### src/rtl/rpm_pkg.sv
// Shared types and helpers for the rpm_window_monitor tachometer.
package rpm_pkg;

  typedef enum logic {
    ST_IDLE  = 1'b0,
    ST_COUNT = 1'b1
  } win_state_e;

  localparam int DEF_N_CH          = 2;
  localparam int DEF_CNT_W         = 8;
  localparam int DEF_WINDOW_CYCLES = 100000;
  localparam int DEF_BUZZ_HALF     = 5000;
  localparam int DEF_DEGLITCH_CYC  = 4;

  // Working width of the saturating helper; callers cast in and out.
  localparam int SAT_W = 32;

  // Add one when inc is set, never passing max_v.
  function automatic logic [SAT_W-1:0] sat_inc(input logic [SAT_W-1:0] a,
                                               input logic             inc,
                                               input logic [SAT_W-1:0] max_v);
    if (inc && (a < max_v)) begin
      return a + SAT_W'(1);
    end
    return a;
  endfunction

endpackage

### src/rtl/rpm_channel.sv
// One tachometer channel: synchroniser, optional level deglitch, rising-edge
// strobe, saturating window counter, published count and hysteresis alarm.
// With RPM_DEGLITCH_EN defined a level change is accepted only after
// DEGLITCH_CYC consecutive agreeing samples.
module rpm_channel
  import rpm_pkg::*;
#(
  parameter int CNT_W = DEF_CNT_W
`ifdef RPM_DEGLITCH_EN
  , parameter int DEGLITCH_CYC = DEF_DEGLITCH_CYC
`endif
) (
  input  logic             clk,
  input  logic             rst_n,
  input  logic             pulse_in,
  input  logic             run,
  input  logic             close,
  input  logic [CNT_W-1:0] thr_hi,
  input  logic [CNT_W-1:0] thr_lo,
  output logic [CNT_W-1:0] count_out,
  output logic             alarm,
  output logic             alarm_nxt
);

  localparam logic [CNT_W-1:0] CNT_MAX = '1;

  logic             sync1_q, sync1_d;
  logic             sync2_q, sync2_d;
  logic             lvl;
  logic             lvl_prev_q, lvl_prev_d;
  logic             edge_q, edge_d;
  logic [CNT_W-1:0] cnt_q, cnt_d;
  logic [CNT_W-1:0] count_q, count_d;
  logic [CNT_W-1:0] new_cnt;
  logic [CNT_W-1:0] eff_lo;
  logic             alarm_q, alarm_d;

  // Synchroniser and edge strobe next-state.
  always_comb begin
    sync1_d    = pulse_in;
    sync2_d    = sync1_q;
    lvl_prev_d = lvl;
    edge_d     = lvl & ~lvl_prev_q;
  end

`ifdef RPM_DEGLITCH_EN
  localparam int DG_W = $clog2(DEGLITCH_CYC);

  logic            filt_q, filt_d;
  logic [DG_W-1:0] stab_q, stab_d;

  // Count consecutive samples disagreeing with the filtered level; flip on the last one.
  always_comb begin
    filt_d = filt_q;
    stab_d = '0;
    if (sync2_q != filt_q) begin
      if (stab_q == DG_W'(DEGLITCH_CYC - 1)) begin
        filt_d = sync2_q;
      end else begin
        stab_d = stab_q + DG_W'(1);
      end
    end
  end

  // Deglitch state registers.
  always_ff @(posedge clk) begin
    if (!rst_n) begin
      filt_q <= 1'b0;
      stab_q <= '0;
    end else begin
      filt_q <= filt_d;
      stab_q <= stab_d;
    end
  end

  assign lvl = filt_q;
`else
  assign lvl = sync2_q;
`endif

  // Window counting, publish on close, hysteresis alarm against the new count.
  always_comb begin
    new_cnt = CNT_W'(sat_inc(SAT_W'(cnt_q), edge_q, SAT_W'(CNT_MAX)));
    eff_lo  = (thr_lo < thr_hi) ? thr_lo : thr_hi;
    cnt_d   = '0;
    count_d = count_q;
    alarm_d = alarm_q;
    if (run) begin
      if (close) begin
        count_d = new_cnt;
        if (new_cnt >= thr_hi) begin
          alarm_d = 1'b1;
        end else if (new_cnt < eff_lo) begin
          alarm_d = 1'b0;
        end
      end else begin
        cnt_d = new_cnt;
      end
    end
  end

  // Channel state registers.
  always_ff @(posedge clk) begin
    if (!rst_n) begin
      sync1_q    <= 1'b0;
      sync2_q    <= 1'b0;
      lvl_prev_q <= 1'b0;
      edge_q     <= 1'b0;
      cnt_q      <= '0;
      count_q    <= '0;
      alarm_q    <= 1'b0;
    end else begin
      sync1_q    <= sync1_d;
      sync2_q    <= sync2_d;
      lvl_prev_q <= lvl_prev_d;
      edge_q     <= edge_d;
      cnt_q      <= cnt_d;
      count_q    <= count_d;
      alarm_q    <= alarm_d;
    end
  end

  assign count_out = count_q;
  assign alarm     = alarm_q;
  assign alarm_nxt = alarm_d;

endmodule

### src/rtl/rpm_window_monitor.sv
// Multi-channel gate-window tachometer with per-channel over-speed alarms,
// LED and buzzer. Optional input deglitch enabled by defining RPM_DEGLITCH_EN.
//
// state    | meaning
// ---------+--------------------------------------------------------------
// ST_IDLE  | not gating; window and channel counters held at zero
// ST_COUNT | gating; win_q runs 0..WINDOW_CYCLES-1, counts published at end
module rpm_window_monitor
  import rpm_pkg::*;
#(
  parameter int N_CH          = DEF_N_CH,
  parameter int CNT_W         = DEF_CNT_W,
  parameter int WINDOW_CYCLES = DEF_WINDOW_CYCLES,
  parameter int BUZZ_HALF     = DEF_BUZZ_HALF
`ifdef RPM_DEGLITCH_EN
  , parameter int DEGLITCH_CYC = DEF_DEGLITCH_CYC
`endif
) (
  input  logic                  clk,
  input  logic                  rst_n,
  input  logic                  en,
  input  logic [N_CH-1:0]       pulse_in,
  input  logic [CNT_W-1:0]      thr_hi,
  input  logic [CNT_W-1:0]      thr_lo,
  output logic [N_CH*CNT_W-1:0] count_out,
  output logic                  done,
  output logic                  tick,
  output logic [N_CH-1:0]       alarm,
  output logic                  led,
  output logic                  buzzer
);

  localparam int               WIN_W    = $clog2(WINDOW_CYCLES);
  localparam logic [WIN_W-1:0] WIN_LAST = WIN_W'(WINDOW_CYCLES - 1);
  localparam int               BZ_W     = (BUZZ_HALF > 1) ? $clog2(BUZZ_HALF) : 1;
  localparam logic [BZ_W-1:0]  BZ_LOAD  = BZ_W'(BUZZ_HALF - 1);

  win_state_e      state_q, state_d;
  logic [WIN_W-1:0] win_q, win_d;
  logic            done_q, done_d;
  logic            led_q, led_d;
  logic            buzz_q, buzz_d;
  logic [BZ_W-1:0] bz_cnt_q, bz_cnt_d;
  logic            run;
  logic            close;
  logic [N_CH-1:0] alarm_nxt;

  assign run   = (state_q == ST_COUNT) && en;
  assign close = run && (win_q == WIN_LAST);

  // Window FSM: advance the gate counter, wrap and flag done at the terminal cycle.
  always_comb begin
    state_d = state_q;
    win_d   = '0;
    done_d  = 1'b0;
    case (state_q)
      ST_IDLE: begin
        if (en) begin
          state_d = ST_COUNT;
        end
      end
      ST_COUNT: begin
        if (!en) begin
          state_d = ST_IDLE;
        end else if (close) begin
          done_d = 1'b1;
        end else begin
          win_d = win_q + WIN_W'(1);
        end
      end
      default: state_d = ST_IDLE;
    endcase
  end

  // LED follows the alarms it summarises; buzzer half-period is a reloading down-counter.
  always_comb begin
    led_d    = |alarm_nxt;
    buzz_d   = buzz_q;
    bz_cnt_d = bz_cnt_q;
    if (!led_d) begin
      buzz_d   = 1'b0;
      bz_cnt_d = '0;
    end else if (!led_q) begin
      buzz_d   = 1'b1;
      bz_cnt_d = BZ_LOAD;
    end else if (bz_cnt_q == '0) begin
      buzz_d   = ~buzz_q;
      bz_cnt_d = BZ_LOAD;
    end else begin
      bz_cnt_d = bz_cnt_q - BZ_W'(1);
    end
  end

  // Top-level state registers.
  always_ff @(posedge clk) begin
    if (!rst_n) begin
      state_q  <= ST_IDLE;
      win_q    <= '0;
      done_q   <= 1'b0;
      led_q    <= 1'b0;
      buzz_q   <= 1'b0;
      bz_cnt_q <= '0;
    end else begin
      state_q  <= state_d;
      win_q    <= win_d;
      done_q   <= done_d;
      led_q    <= led_d;
      buzz_q   <= buzz_d;
      bz_cnt_q <= bz_cnt_d;
    end
  end

  for (genvar k = 0; k < N_CH; k++) begin : g_ch
    rpm_channel #(
      .CNT_W(CNT_W)
`ifdef RPM_DEGLITCH_EN
      , .DEGLITCH_CYC(DEGLITCH_CYC)
`endif
    ) u_ch (
      .clk       (clk),
      .rst_n     (rst_n),
      .pulse_in  (pulse_in[k]),
      .run       (run),
      .close     (close),
      .thr_hi    (thr_hi),
      .thr_lo    (thr_lo),
      .count_out (count_out[k*CNT_W +: CNT_W]),
      .alarm     (alarm[k]),
      .alarm_nxt (alarm_nxt[k])
    );
  end

  assign tick   = (state_q == ST_COUNT) && (win_q == '0);
  assign done   = done_q;
  assign led    = led_q;
  assign buzzer = buzz_q;

endmodule

### config.mk
export PLATFORM = asap7
export DESIGN_NAME = rpm_window_monitor
export DESIGN_NICKNAME = d
export VERILOG_FILES = /design/src/rtl/rpm_pkg.sv /design/src/rtl/rpm_channel.sv /design/src/rtl/rpm_window_monitor.sv
export SDC_FILE = /design/constraint.sdc
export NUM_CORES = 1
export LEC_CHECK = 0
export ABC_AREA = 1
export BUFFER_PORTS_ARGS = -buffer_cell BUFx2_ASAP7_75t_R
export CORE_ASPECT_RATIO = 1.75
export CORE_UTILIZATION = 57
export CORNER = BC
export CTS_BUF_LIST = BUFx16f_ASAP7_75t_R
export CTS_CLUSTER_DIAMETER = 20
export DETAILED_ROUTE_END_ITERATION = 6
export HOLD_SLACK_MARGIN = 15.0
export MAX_ROUTING_LAYER = M5
export PLACE_DENSITY_LB_ADDON = 0.3
export SETUP_SLACK_MARGIN = 10.0
export SYNTH_ARGS = -nofsm -noshare
export SYNTH_HDL_FRONTEND = slang
export SYNTH_SLANG_ARGS = --single-unit
### constraint.sdc
# times in ps, capacitances in fF
create_clock -name clk -period 360 [get_ports clk]
set_input_delay 72 -clock clk [delete_from_list [all_inputs] [get_ports clk]]
set_output_delay 72 -clock clk [all_outputs]
set_load 3 [all_outputs]
# Yosys cells after proc, flatten, opt, wreduce, memory -nomap -nowiden
# Cells that the tools add are included.
# op_classes
add_sub_neg	4
order_cmp	7
n_eq_ne	2
mux	21
n_bitwise	11
reduce_logical	14
# op_table
op	n
$mux W8	5
$mux W13	2
$lt A8 B8 Y1	3
$add A17 B1 Y17 const B	1
$eq A17 B17 Y1 const B	1
$logic_not A17 Y1	1
$add A8 B1 Y8 const B	2
$ge A8 B8 Y1	2
$lt A8 B8 Y1 const B	2
$mux W1	14
$logic_not A13 Y1	1
$sub A13 B1 Y13 const B	1
$not A1 Y1	9
$reduce_or A4 Y1	2
$logic_and A1 B1 Y1	5
$reduce_and A2 Y1	2
$reduce_and A3 Y1	1
$reduce_or A3 Y1	1
$and A1 B1 Y1	2
$ne A2 B1 Y1 const B	1
$reduce_or A2 Y1	1
# totals
regBits	76
output_inout_bits	22

# Longest topological paths before layout
# Gate-level depths: netlist (run 1).
# depth
ltp_word	12
depth_mapped	18

# Cells and area by module
# A second synthesis (run 1) with hierarchy kept.
# unflattened
hier_cells	644
area_unflattened_um2	77.872
# modules_own_cells
module	instances	cells_each	area_per_inst_um2	seq_area_each_um2
rpm_channel	2	222	25.588	6.124
rpm_window_monitor	1	200	26.696	9.914

# Worst setup path before layout (run 1)
# No wires, ideal clock.
# synth_timing
path_type	input to register
start	input port thr_hi[4]
end	register led_q (netlist: led)
arrival_time_ps	309.0
slack_ps	36.4
path_stages	16
n_path_buf	2
path_cell_list	BUFx3 -> XNOR2x2 -> NAND2x2 -> NOR2x2 -> NAND2x2 -> BUFx12f -> AOI21x1 -> OAI21x1 -> NAND2x1 -> NOR2x1 -> AOI21x1 -> NOR2x1 -> OAI21x1 -> AOI21x1 -> INVx2 -> NAND2x2
# synth_via
elab_chain_cells	8
# synth_lines
element	line	text
start: declaration	rpm_window_monitor.sv:23	input logic [CNT_W-1:0] thr_hi,
$lt A8 B8 Y1	rpm_channel.sv:84	eff_lo = (thr_lo < thr_hi) ? thr_lo : thr_hi;
$mux W8	rpm_channel.sv:84	
$lt A8 B8 Y1	rpm_channel.sv:93	end else if (new_cnt < eff_lo) begin
$mux W1	rpm_channel.sv:93	
$mux W1	rpm_channel.sv:91	if (new_cnt >= thr_hi) begin
$mux W1	rpm_channel.sv:89	if (close) begin
$mux W1	rpm_channel.sv:88	if (run) begin
$reduce_or A2 Y1 (*)	rpm_window_monitor.sv:77	led_d = |alarm_nxt;
end signal: assignment	rpm_window_monitor.sv:107	led_q <= led_d;
end: declaration	rpm_window_monitor.sv:41	logic led_q, led_d;
# Every way passes the cells marked *; elsewhere a longest branch is shown, timed or not.
# A chain may end at the register's enable or synchronous reset.

# Final worst setup path (run 1)
# layout_timing
start	register g_ch[0].u_ch.cnt_q[0]
end	register bz_cnt_q[11]
# layout_via
elab_chain_cells	12
# layout_lines
element	line	text
start: declaration	rpm_channel.sv:32	logic [CNT_W-1:0] cnt_q, cnt_d;
start signal: assignment	rpm_channel.sv:117	cnt_q <= cnt_d;
$lt A8 B8 Y1	rpm_pkg.sv:22	if (inc && (a < max_v)) begin
$logic_and A1 B1 Y1	rpm_pkg.sv:22	
$mux W1	rpm_pkg.sv:22	
$mux W8 (*)	rpm_pkg.sv:25	return a;
$lt A8 B8 Y1	rpm_channel.sv:93	
$mux W1	rpm_channel.sv:93	
$mux W1 (*)	rpm_channel.sv:91	
$mux W1 (*)	rpm_channel.sv:89	
$mux W1 (*)	rpm_channel.sv:88	
$reduce_or A2 Y1 (*)	rpm_window_monitor.sv:77	
$not A1 Y1 (no line) (*)	-	
$reduce_or A4 Y1 (no line) (*)	-	
end signal: assignment	rpm_window_monitor.sv:109	bz_cnt_q <= bz_cnt_d;
end: declaration	rpm_window_monitor.sv:43	logic [BZ_W-1:0] bz_cnt_q, bz_cnt_d;
# Every way passes the cells marked *; elsewhere a longest branch is shown, timed or not. The select of a mux whose other input is x is not followed.

==> results of run 1 <==
## logic make-up (layout without fill, tap and decap cells)
kind of cell    after synthesis  count (layout)
compound gates              154             154
xor+xnor                     26              26
fa+ha+maj                     3               3
buf+inv                     125             175
flops                        76              76
simple gates                238             238
## routing by layer
metal	vias to the layer above	global-route usage	part of all wire
M7	-	-	0
M6	0	-	0
M5	0	0.04295	0.054
M4	51	0.01894	0.042
M3	154	0.2348	0.59
M2	2722	0.1595	0.31
M1	2077	-	-
## per-stage QoR
| stage | instances | area, um^2 |
|---|---|---|
| 2_1_floorplan | 622 | 74.20 |
| 3_3_place_gp | 766 | 79.62 |
| 3_5_place_dp | 766 | 79.62 |
| 4_1_cts | 782 | 83.91 |
| 5_1_grt | 782 | 83.91 |
| 6_report | 782 | 83.91 |
## power groups by stage
stage                     logic [uW]  registers [uW]  clock network, uW
final                            107             323                447
after global routing             111             322                460
after CTS                        107             323                451
after detailed placement         107             331                  0
after global placement           106             331                  0
after floorplan                 91.4             331                  0
## how the worst max path moves through the flow
stage	start	endpoint	slack [ps]	depth (start not counted)
floorplan	thr_hi[4]	led	36	16
detailed placement	thr_hi[7]	bz_cnt_q[11]	12	17
finish	g_ch[0].u_ch.cnt_q[0]	bz_cnt_q[11]	37	17
global placement	thr_hi[7]	bz_cnt_q[3]	17	17
CTS	g_ch[0].u_ch.cnt_q[0]	bz_cnt_q[11]	40	17
global route	g_ch[0].u_ch.cnt_q[0]	bz_cnt_q[7]	25	17
## final cells by class
class / instances / area, um^2 / share of cell area
Clock buffer: 11 / 3.528 / 0.04205
Clock inverter: 5 / 0.7582 / 0.009036
Inverter: 101 / 4.578 / 0.05456
Multi-Input combinational cell: 421 / 45.15 / 0.5381
Sequential cell: 76 / 22.16 / 0.2641
Tap cell: 110 / 3.208 / 0.03823
Timing Repair Buffer: 58 / 4.520 / 0.05387
## cell usage after synthesis (all sizes together)
cell type  instances  area, um^2
DFFHQN            76       22.16
AO31               1      0.2333
AND4               4      0.4082
MAJ                3      0.3937
NOR3               1      0.1604
OA21              39       3.980
INV              101       4.578
AND2              23       2.070
OAI21             53       6.182
AND3              41       3.587
OR4                2      0.2041
OR5                1      0.1166
AOI22              1      0.1458
NOR2              80       7.173
AO21              10      0.8748
OAI22              2      0.2916
AND5               3      0.3499
XNOR2              7       1.152
AOI211             5      0.8748
NAND2             65       6.094
NAND3             15       2.537
AOI21             43       5.016
BUF               24       2.304
OR2                3      0.2624
XOR2              19       3.047
## registers in the layout, summed over array words and instances, names as in the netlist
name and flops:
g_ch.u_ch.edge_q 2, led 1, g_ch.u_ch.sync1_q 2, done 1
win_q 17, g_ch.u_ch.lvl 2, g_ch.u_ch.alarm 2, buzzer 1
bz_cnt_q 13, g_ch.u_ch.cnt_q 16, g_ch.u_ch.lvl_prev_q 2, state_q 1
g_ch.u_ch.count_out 16
==> run summary, run 1 <==
critical path launch point type: register
buffer and inverter count on the worst path: 4
switching power of the nets: 226.7 uW
NumNets Final: 688
First DRT Iteration DRCs: 63
switching part of the total power: 0.2586
# resized after CTS: 0
Hold Crit Class: register to register
simple-gate area share of the yosys netlist: 0.3095
critical-path cell list: NOR2x1, AND2x2, NAND3x1, INVx1, NAND2x1, INVx1, NOR2x1, INVx1, NAND2x1, OAI21x1, INVx1, NAND2x1, NAND2x1, OAI21x1, AOI21x1, OAI21x1, NOR2x1
sequential share of power: 0.368
slew at the pin closest to its max-slew limit: 75.37 ps
Slowest cell on crit path: DFFHQNx1
max-slew violation total from the final report: 0
average size of a mapped cell: 0.1193 um^2
cell area after synthesis: 74.20 um^2
later-pin clock latency in the skew report: 37 ps
detailed-route wire length per cell: 1.719 um
post-synthesis net count: 643
initial cell density of the core: 0.5819
number of placed I/O pins: 43
vias in the first global route: 5,064
clock slew seen by the registers of the worst setup and hold paths: 9 ps
worst-case setup margin in the final layout: 36.86 ps
max frequency: 3095 MHz
arrival time of data at the critical path endpoint: 347 ps
Internal Pwr Total: 649.9 uW
number of I/O port buffers: 42
maximum number of pins on one net before global-route repair: 33
wire length reported by the detailed router: 1344 um
max-cap violation count: 0
number of filler instances in the final layout: 706
drt via density: 6.399
half-perimeter wire length after detailed placement: 1116 um
H-tree Lvls: 3
commonest non-fill, non-tap cell in the layout: INVx1
slowest cell delay on critical path: 45 ps
register bit total from synthesis: 76
DIE WIDTH: 10.62 um
Clock Skews: 3.757 ps
number of standard cells after synthesis: 622
area growth from synthesis to layout: 13.09%
first-pass GRT wire length: 2208 um
post-route DRC violation count: 0
cell at the root of the clock tree: BUFx16f
fraction of the cycle the final worst path needs: 0.8976
vertical die dimension: 17.09 um
final-report setup violation count: 0
Power Total: 876.7 uW
Data required, critical path: 384 ps
most frequent cells in the layout: INVx1 (91), NOR2x1 (77), DFFHQNx1 (76)
Power per Cell Area: 10,450 mW/mm^2
Peak VDD IR: 4.428 mV
Worst Setup End Kind: register
part of the Yosys area used for sequential elements: 0.2987
synthesized-area fraction occupied by adder cells: 0.005306
number of clock sinks seen by CTS: 76
number of unique standard cell types used by synthesis: 36
terminating pin of the worst hold path: g_ch[0].u_ch.lvl_prev_q
r2r endpoint: bz_cnt_q[11]
worst reg-to-reg setup slack: 37 ps
Setup Total Neg Slack: 0 ps
weighted congestion at the end of routability-driven global placement: 0.6462
startpoint of the lowest-slack hold path: g_ch[0].u_ch.lvl
run status: finished, final reports clean
clock buffer count from CTS: 9
CP delay by family, top: simple AND/OR/NAND/NOR gates
worst hold slack across all endpoints: 33.01 ps
clock network power share: 0.510
Yosys warnings: 1
die area: 181.6 um^2
Max Fanout on Critical Path: 6
pre-CTS WS: 11.54 ps
maximum clock path buffer count: 2
Inserted Diodes: 0
M3 wire length: 795 um
M4 wirelength from detailed routing: 56 um
fraction of final layout cells with drive strength greater than 1: 0.2798
min cycle time layout: 323.1 ps
global-route total usage across every layer: 0.1244
unrepaired setup endpoints after global routing: no
num rows: 55
post-CTS setup buffer count: 0
first-pass iteration count of the detailed router: 3
length of routed wiring on M2: 418 um
Finished Core Util: 0.6581
Final Hold Viols: 0
count of vias placed by the detailed router: 5,004
Slew Limit Headroom: 0.7645
type of the setup path with the least slack: register to register
leakage: 0.05484 uW
number of buffers added to fix hold violations after cts: 0
FF-to-FF path depth: 17
complex-gate fraction of the synthesized area: 0.2372
post-synthesis xor/xnor area fraction: 0.05659
Gate power share: 0.122
worst hold path stage count: 1
FF-to-FF Start: g_ch[0].u_ch.cnt_q[0]
TritonCTS clock tree: built
core footprint: 127.5 um^2
antenna-violating nets left: 0
gr ovfl total: 0
largest family of logic cells by synthesized area: simple AND/OR/NAND/NOR gates
Note: power is estimated with default switching activity, not from simulation.
==> inputs of run 2 (changes only) <==
--- a/config.mk
+++ b/config.mk
@@ -7,7 +7,7 @@
 export LEC_CHECK = 0
 export ABC_AREA = 1
 export BUFFER_PORTS_ARGS = -buffer_cell BUFx2_ASAP7_75t_R
-export CORE_ASPECT_RATIO = 1.75
+export CORE_ASPECT_RATIO = 1.5
 export CORE_UTILIZATION = 57
 export CORNER = BC
 export CTS_BUF_LIST = BUFx16f_ASAP7_75t_R
@@ -19,4 +19,6 @@
 export SETUP_SLACK_MARGIN = 10.0
 export SYNTH_ARGS = -nofsm -noshare
 export SYNTH_HDL_FRONTEND = slang
+export SYNTH_HIERARCHICAL = 1
+export SYNTH_MINIMUM_KEEP_SIZE = 0
 export SYNTH_SLANG_ARGS = --single-unit
==> run summary, run 2 <==
run status: finished, final reports clean
fraction of the cycle the final worst path needs: 0.9128
max-cap violation count: 0
top cells by instance count after synthesis: INVx1 (98), NOR2x1 (77), DFFHQNx1 (76), NAND2x1 (61), AOI21x1 (59)
Power per Cell Area: 9616 mW/mm^2
worst reg-to-reg setup slack: 31 ps
final-report setup violation count: 0
Hold Crit Class: register to register
leakage: 0.05763 uW
first-pass iteration count of the detailed router: 3
FFs w/ async S/R, synth: 0
M4 wirelength from detailed routing: 67 um
Data required, critical path: 384 ps
Peak VDD IR: 3.936 mV
post-CTS setup buffer count: 0
count of vias placed by the detailed router: 5,184
average size of a mapped cell: 0.1209 um^2
number of buffers added to fix hold violations after cts: 0
Worst Setup End Kind: register
filler-free cell count of the finished design: 815
post-synth top area share: 0.2846
cell area after synthesis: 77.87 um^2
maximum number of pins on one net before global-route repair: 24
FF-to-FF path depth: 14
slew at the pin closest to its max-slew limit: 160.3 ps
weighted congestion at the end of routability-driven global placement: 0.5788
r2r endpoint: bz_cnt_q[12]
commonest non-fill, non-tap cell in the layout: INVx1
Gate power share: 0.150
core footprint: 133.4 um^2
register bit total from synthesis: 76
num rows: 52
arrival time of data at the critical path endpoint: 353 ps
switching power of the nets: 222.3 uW
Slew Limit Headroom: 0.4989
launch point of the worst path: g_ch[0].u_ch/cnt_q[0]
H-tree Lvls: 3
M3 wire length: 754 um
detailed-route wire length per cell: 1.622 um
initial cell density of the core: 0.5836
Max Fanout on Critical Path: 6
global-route total usage across every layer: 0.1197
clock buffer count from CTS: 9
gr ovfl total: 0
vias in the first global route: 5,339
post-route DRC violation count: 0
NumNets Final: 728
Power Total: 850.2 uW
highest routing layer actually used: M5
worst hold slack across all endpoints: 32.36 ps
# resized after CTS: 0
clock network power share: 0.470
post-synthesis net count: 665
maximum clock path buffer count: 2
Internal Pwr Total: 627.8 uW
capturing instance or port of the critical path: bz_cnt_q[12]
unrepaired setup endpoints after global routing: no
Inst Count DP: 800
dominant synthesized flop cell: DFFHQNx1
fraction of final layout cells with drive strength greater than 1: 0.3193
number of I/O port buffers: 42
cell taking the most area after synthesis: DFFHQNx1
die area: 188.3 um^2
TritonCTS clock tree: built
part of the Yosys area used for sequential elements: 0.2846
drt via density: 6.361
sequential share of power: 0.380
number of standard cells after synthesis: 644
Clock Skews: 6.149 ps
number of placed I/O pins: 43
Setup Total Neg Slack: 0 ps
number of unique standard cell types used by synthesis: 34
Yosys warnings: 34
half-perimeter wire length after detailed placement: 1089 um
length of routed wiring on M2: 464 um
FF-to-FF Start: g_ch[0].u_ch/cnt_q[0]
later-pin clock latency in the skew report: 39 ps
clock slew seen by the registers of the worst setup and hold paths: 9 ps
max-slew violation total from the final report: 0
switching part of the total power: 0.2615
type of the setup path with the least slack: register to register
cell at the root of the clock tree: BUFx16f
number of flip-flops under the largest register name: 17
wire length reported by the detailed router: 1322 um
First DRT Iteration DRCs: 74
vertical die dimension: 16.32 um
cell types occupying the most area after synthesis: DFFHQNx1 (28%), AOI21x1 (8.8%), NOR2x1 (8.7%)
number of clock sinks seen by CTS: 76
Inserted Diodes: 0
max frequency: 3043 MHz
first-pass GRT wire length: 2281 um
min cycle time layout: 328.6 ps
Finished Core Util: 0.6626
area growth from synthesis to layout: 13.54%
Final Hold Viols: 0
antenna-violating nets left: 0
most instantiated library cell after synthesis: INVx1
startpoint of the lowest-slack hold path: g_ch[1].u_ch/lvl
DIE WIDTH: 11.54 um
most frequent cells in the layout: INVx1 (99), NOR2x1 (77), DFFHQNx1 (76)
largest register by flop count: win_q
critical path launch point type: register
## run 2: changes by cell type after synthesis, sizes merged, moves of 4 or more
cell   change
NAND2     +10
NOR3       +7
INV        +8
XNOR2     +10
AOI21     +16
BUF       -17
AND2      +17
NOR2       +9
AO21       +4
NAND3      -8
OA21       +7
AND3      -28
OAI21     -12
## run 2: metal layers
| layer | up-vias | track usage |
|---|---|---|
| M1 | 2160 | - |
| M2 | 2838 | 0.1711 |
| M3 | 155 | 0.2211 |
| M4 | 31 | 0.02086 |
| M5 | 0 | 0.02578 |
| M6 | 0 | - |
| M7 | - | - |
## run 2: metrics by stage
stage / cell area [um^2] / setup WS (ps)
global placement: 84.87 / 6.903
finish: 88.41 / 31.38
floorplan: 77.87 / 12.90
global route: 88.41 / 19.68
detailed placement: 84.87 / 3.112
CTS: 88.41 / 34.16
## run 2: cells by family after synthesis
logic type / after synthesis / share of synthesized area
simple gates: 240 / 0.3059
fa+ha+maj: 4 / 0.006740
compound gates: 174 / 0.2558
flops: 76 / 0.2846
xor+xnor: 34 / 0.07227
buf+inv: 116 / 0.07471
## run 2: power by group through the flow
| stage | clock network, uW | registers, uW | logic, uW |
|---|---|---|---|
| 2_1_floorplan | 0 | 331 | 97.5 |
| 3_3_place_gp | 0 | 331 | 125 |
| 3_5_place_dp | 0 | 331 | 128 |
| 4_1_cts | 402 | 324 | 128 |
| 5_1_grt | 411 | 323 | 133 |
| 6_report | 400 | 323 | 127 |
## run 2: how the worst min path moves through the flow
| stage | slack (ps) | endpoint | cells past startpoint |
|---|---|---|---|
| final | 32 | g_ch[1].u_ch/lvl_prev_q | 1 |
| after global routing | 35 | g_ch[1].u_ch/edge_q | 1 |
| after CTS | 34 | g_ch[1].u_ch/lvl_prev_q | 1 |
| after detailed placement | 35 | g_ch[0].u_ch/lvl | 1 |
| after global placement | 34 | g_ch[0].u_ch/lvl | 1 |
| after floorplan | 33 | g_ch[0].u_ch/lvl | 1 |
## run 2: critical path, stage by stage (launching register included)
cell and delay, ps:
DFFHQNx1 43, NOR2x1 24, NAND2x1 16, OA21x2 25, AND2x4 18, AO21x1 30
XOR2x2 31, OA21x2 16, NAND2x1 7, AOI21x1 10, OAI21x1 12, NAND2x1 14
OA21x2 25, INVx1 24, AOI21x1 14
## run 2: cell type report
class	count	area, um^2
multi-input combinational	452	49.89
fill	688	45.02
sequential	76	22.16
inverter	109	5.059
timing repair buffer	59	4.724
clock buffer	10	3.208
tap	104	3.033
clock inverter	5	0.3353
==> inputs of run 3 (changes only) <==
--- a/config.mk
+++ b/config.mk
@@ -15,7 +15,7 @@
 export DETAILED_ROUTE_END_ITERATION = 6
 export HOLD_SLACK_MARGIN = 15.0
 export MAX_ROUTING_LAYER = M5
-export PLACE_DENSITY_LB_ADDON = 0.3
+export PLACE_DENSITY = 0.78
 export SETUP_SLACK_MARGIN = 10.0
 export SYNTH_ARGS = -nofsm -noshare
 export SYNTH_HDL_FRONTEND = slang
==> run summary, run 3 (synthesis results as in run 2) <==
num rows: 52
leakage: 0.05776 uW
post-route DRC violation count: 0
Power per Cell Area: 9598 mW/mm^2
final-report setup violation count: 0
drt via density: 6.293
slowest cell delay on critical path: 43 ps
fraction of the cycle the final worst path needs: 0.9117
core footprint: 133.4 um^2
most frequent cells in the layout: INVx1 (99), NOR2x1 (77), DFFHQNx1 (76)
Clock Skews: 5.786 ps
largest register by flop count: win_q
Hold Crit Class: register to register
initial cell density of the core: 0.5836
fraction of final layout cells with drive strength greater than 1: 0.3221
half-perimeter wire length after detailed placement: 1053 um
max frequency: 3047 MHz
type of the setup path with the least slack: register to register
critical path launch point type: register
DIE WIDTH: 11.54 um
maximum clock path buffer count: 2
run status: finished, final reports clean
max-slew violation total from the final report: 0
first-pass GRT wire length: 2172 um
cell at the root of the clock tree: BUFx16f
slew at the pin closest to its max-slew limit: 155.9 ps
critical-path cell list: NOR2x1, NAND2x1, OA21x2, AND2x4, AO21x1, XOR2x2, OA21x2, NAND2x1, AOI21x1, OAI21x1, NAND2x1, OA21x2, INVx1, AOI21x1
Slowest cell on crit path: DFFHQNx1
# resized after CTS: 0
Finished Core Util: 0.6641
Data required, critical path: 384 ps
gr ovfl total: 0
clock buffer count from CTS: 9
H-tree Lvls: 3
die area: 188.3 um^2
first-pass iteration count of the detailed router: 4
number of buffers added to fix hold violations after cts: 0
maximum number of pins on one net before global-route repair: 24
number of flip-flops under the largest register name: 17
commonest non-fill, non-tap cell in the layout: INVx1
vias in the first global route: 5,109
number of I/O port buffers: 42
later-pin clock latency in the skew report: 40 ps
clock slew seen by the registers of the worst setup and hold paths: 10 ps
Inserted Diodes: 0
Worst Setup End Kind: register
Final Hold Viols: 0
weighted congestion at the end of routability-driven global placement: 0.5740
count of vias placed by the detailed router: 5,148
Slew Limit Headroom: 0.5128
arrival time of data at the critical path endpoint: 352 ps
detailed-route wire length per cell: 1.562 um
max-cap violation count: 0
unrepaired setup endpoints after global routing: no
Peak VDD IR: 3.231 mV
number of clock sinks seen by CTS: 76
TritonCTS clock tree: built
Max Fanout on Critical Path: 6
number of placed I/O pins: 43
wire length reported by the detailed router: 1278 um
vertical die dimension: 16.32 um
post-CTS setup buffer count: 0
Setup Total Neg Slack: 0 ps
antenna-violating nets left: 0
NumNets Final: 731
area growth from synthesis to layout: 13.80%
global-route total usage across every layer: 0.1124
min cycle time layout: 328.2 ps
First DRT Iteration DRCs: 29
[run 3: cell types whose count changed in the layout (fill, tap and decap cells not counted)]
cell | before | now
BUFx3 | 14 | 18
BUFx6f | 3 | 2
[run 3: worst paths after layout]
| check | startpoint | end | slack, ps | cells after the start |
|---|---|---|---|---|
| hold reg to reg | g_ch[0].u_ch/sync1_q | g_ch[0].u_ch/lvl | 31 | 1 |
| setup / recovery | g_ch[0].u_ch/cnt_q[0] | buzzer | 32 | 14 |
| setup reg to reg | g_ch[0].u_ch/cnt_q[0] | buzzer | 32 | 14 |
| hold / removal | g_ch[0].u_ch/sync1_q | g_ch[0].u_ch/lvl | 31 | 1 |
[run 3: layout make-up]
| class | count | area (um^2) |
|---|---|---|
| sequential | 76 | 22.16 |
| inverter | 109 | 5.059 |
| fill | 683 | 44.82 |
| timing repair buffer | 62 | 4.928 |
| clock inverter | 5 | 0.3353 |
| tap | 104 | 3.033 |
| multi-input combinational | 452 | 49.89 |
| clock buffer | 10 | 3.208 |
[run 3: routing by layer]
layer  track usage  routed length (um)  up-vias
M6               -                   0        0
M3          0.2076                 726      126
M5         0.02687                  41        0
M1               -                   -     2167
M7               -                   0        -
M4         0.01770                  53       38
M2          0.1599                 456     2817
[run 3: power breakdown]
part / leakage, uW / switching, uW / total, uW / internal, uW
Combinational: 0.0418 / 78.3 / 128 / 49.3
Clock: 0.00347 / 143 / 400 / 257
Sequential: 0.0125 / 0.902 / 323 / 322
Total: 0.0578 / 222 / 851 / 628
[run 3: worst max-delay path: cells and delay by family (launching register included)]
family / cells / cell delay [ps]
DFF: 1 / 43
and+or+nand+nor: 5 / 78
xor gates and xnor gates: 1 / 31
AOI/OAI and AO/OA: 7 / 134
buffers and inverters: 1 / 24
[run 3: per-stage QoR]
step           instance area, um^2  std cells  power (uW)  hold slack [ps]  worst slack (ps)
2_1_floorplan                77.87        644       428.4            32.78             12.90
3_3_place_gp                 85.07        803       457.4            33.51             6.299
3_5_place_dp                 85.07        803       459.0            33.89             2.414
4_1_cts                      88.62        818       853.8            33.06             36.38
5_1_grt                      88.62        818       867.5            32.71             21.53
6_report                     88.62        818       850.5            31.37             31.77
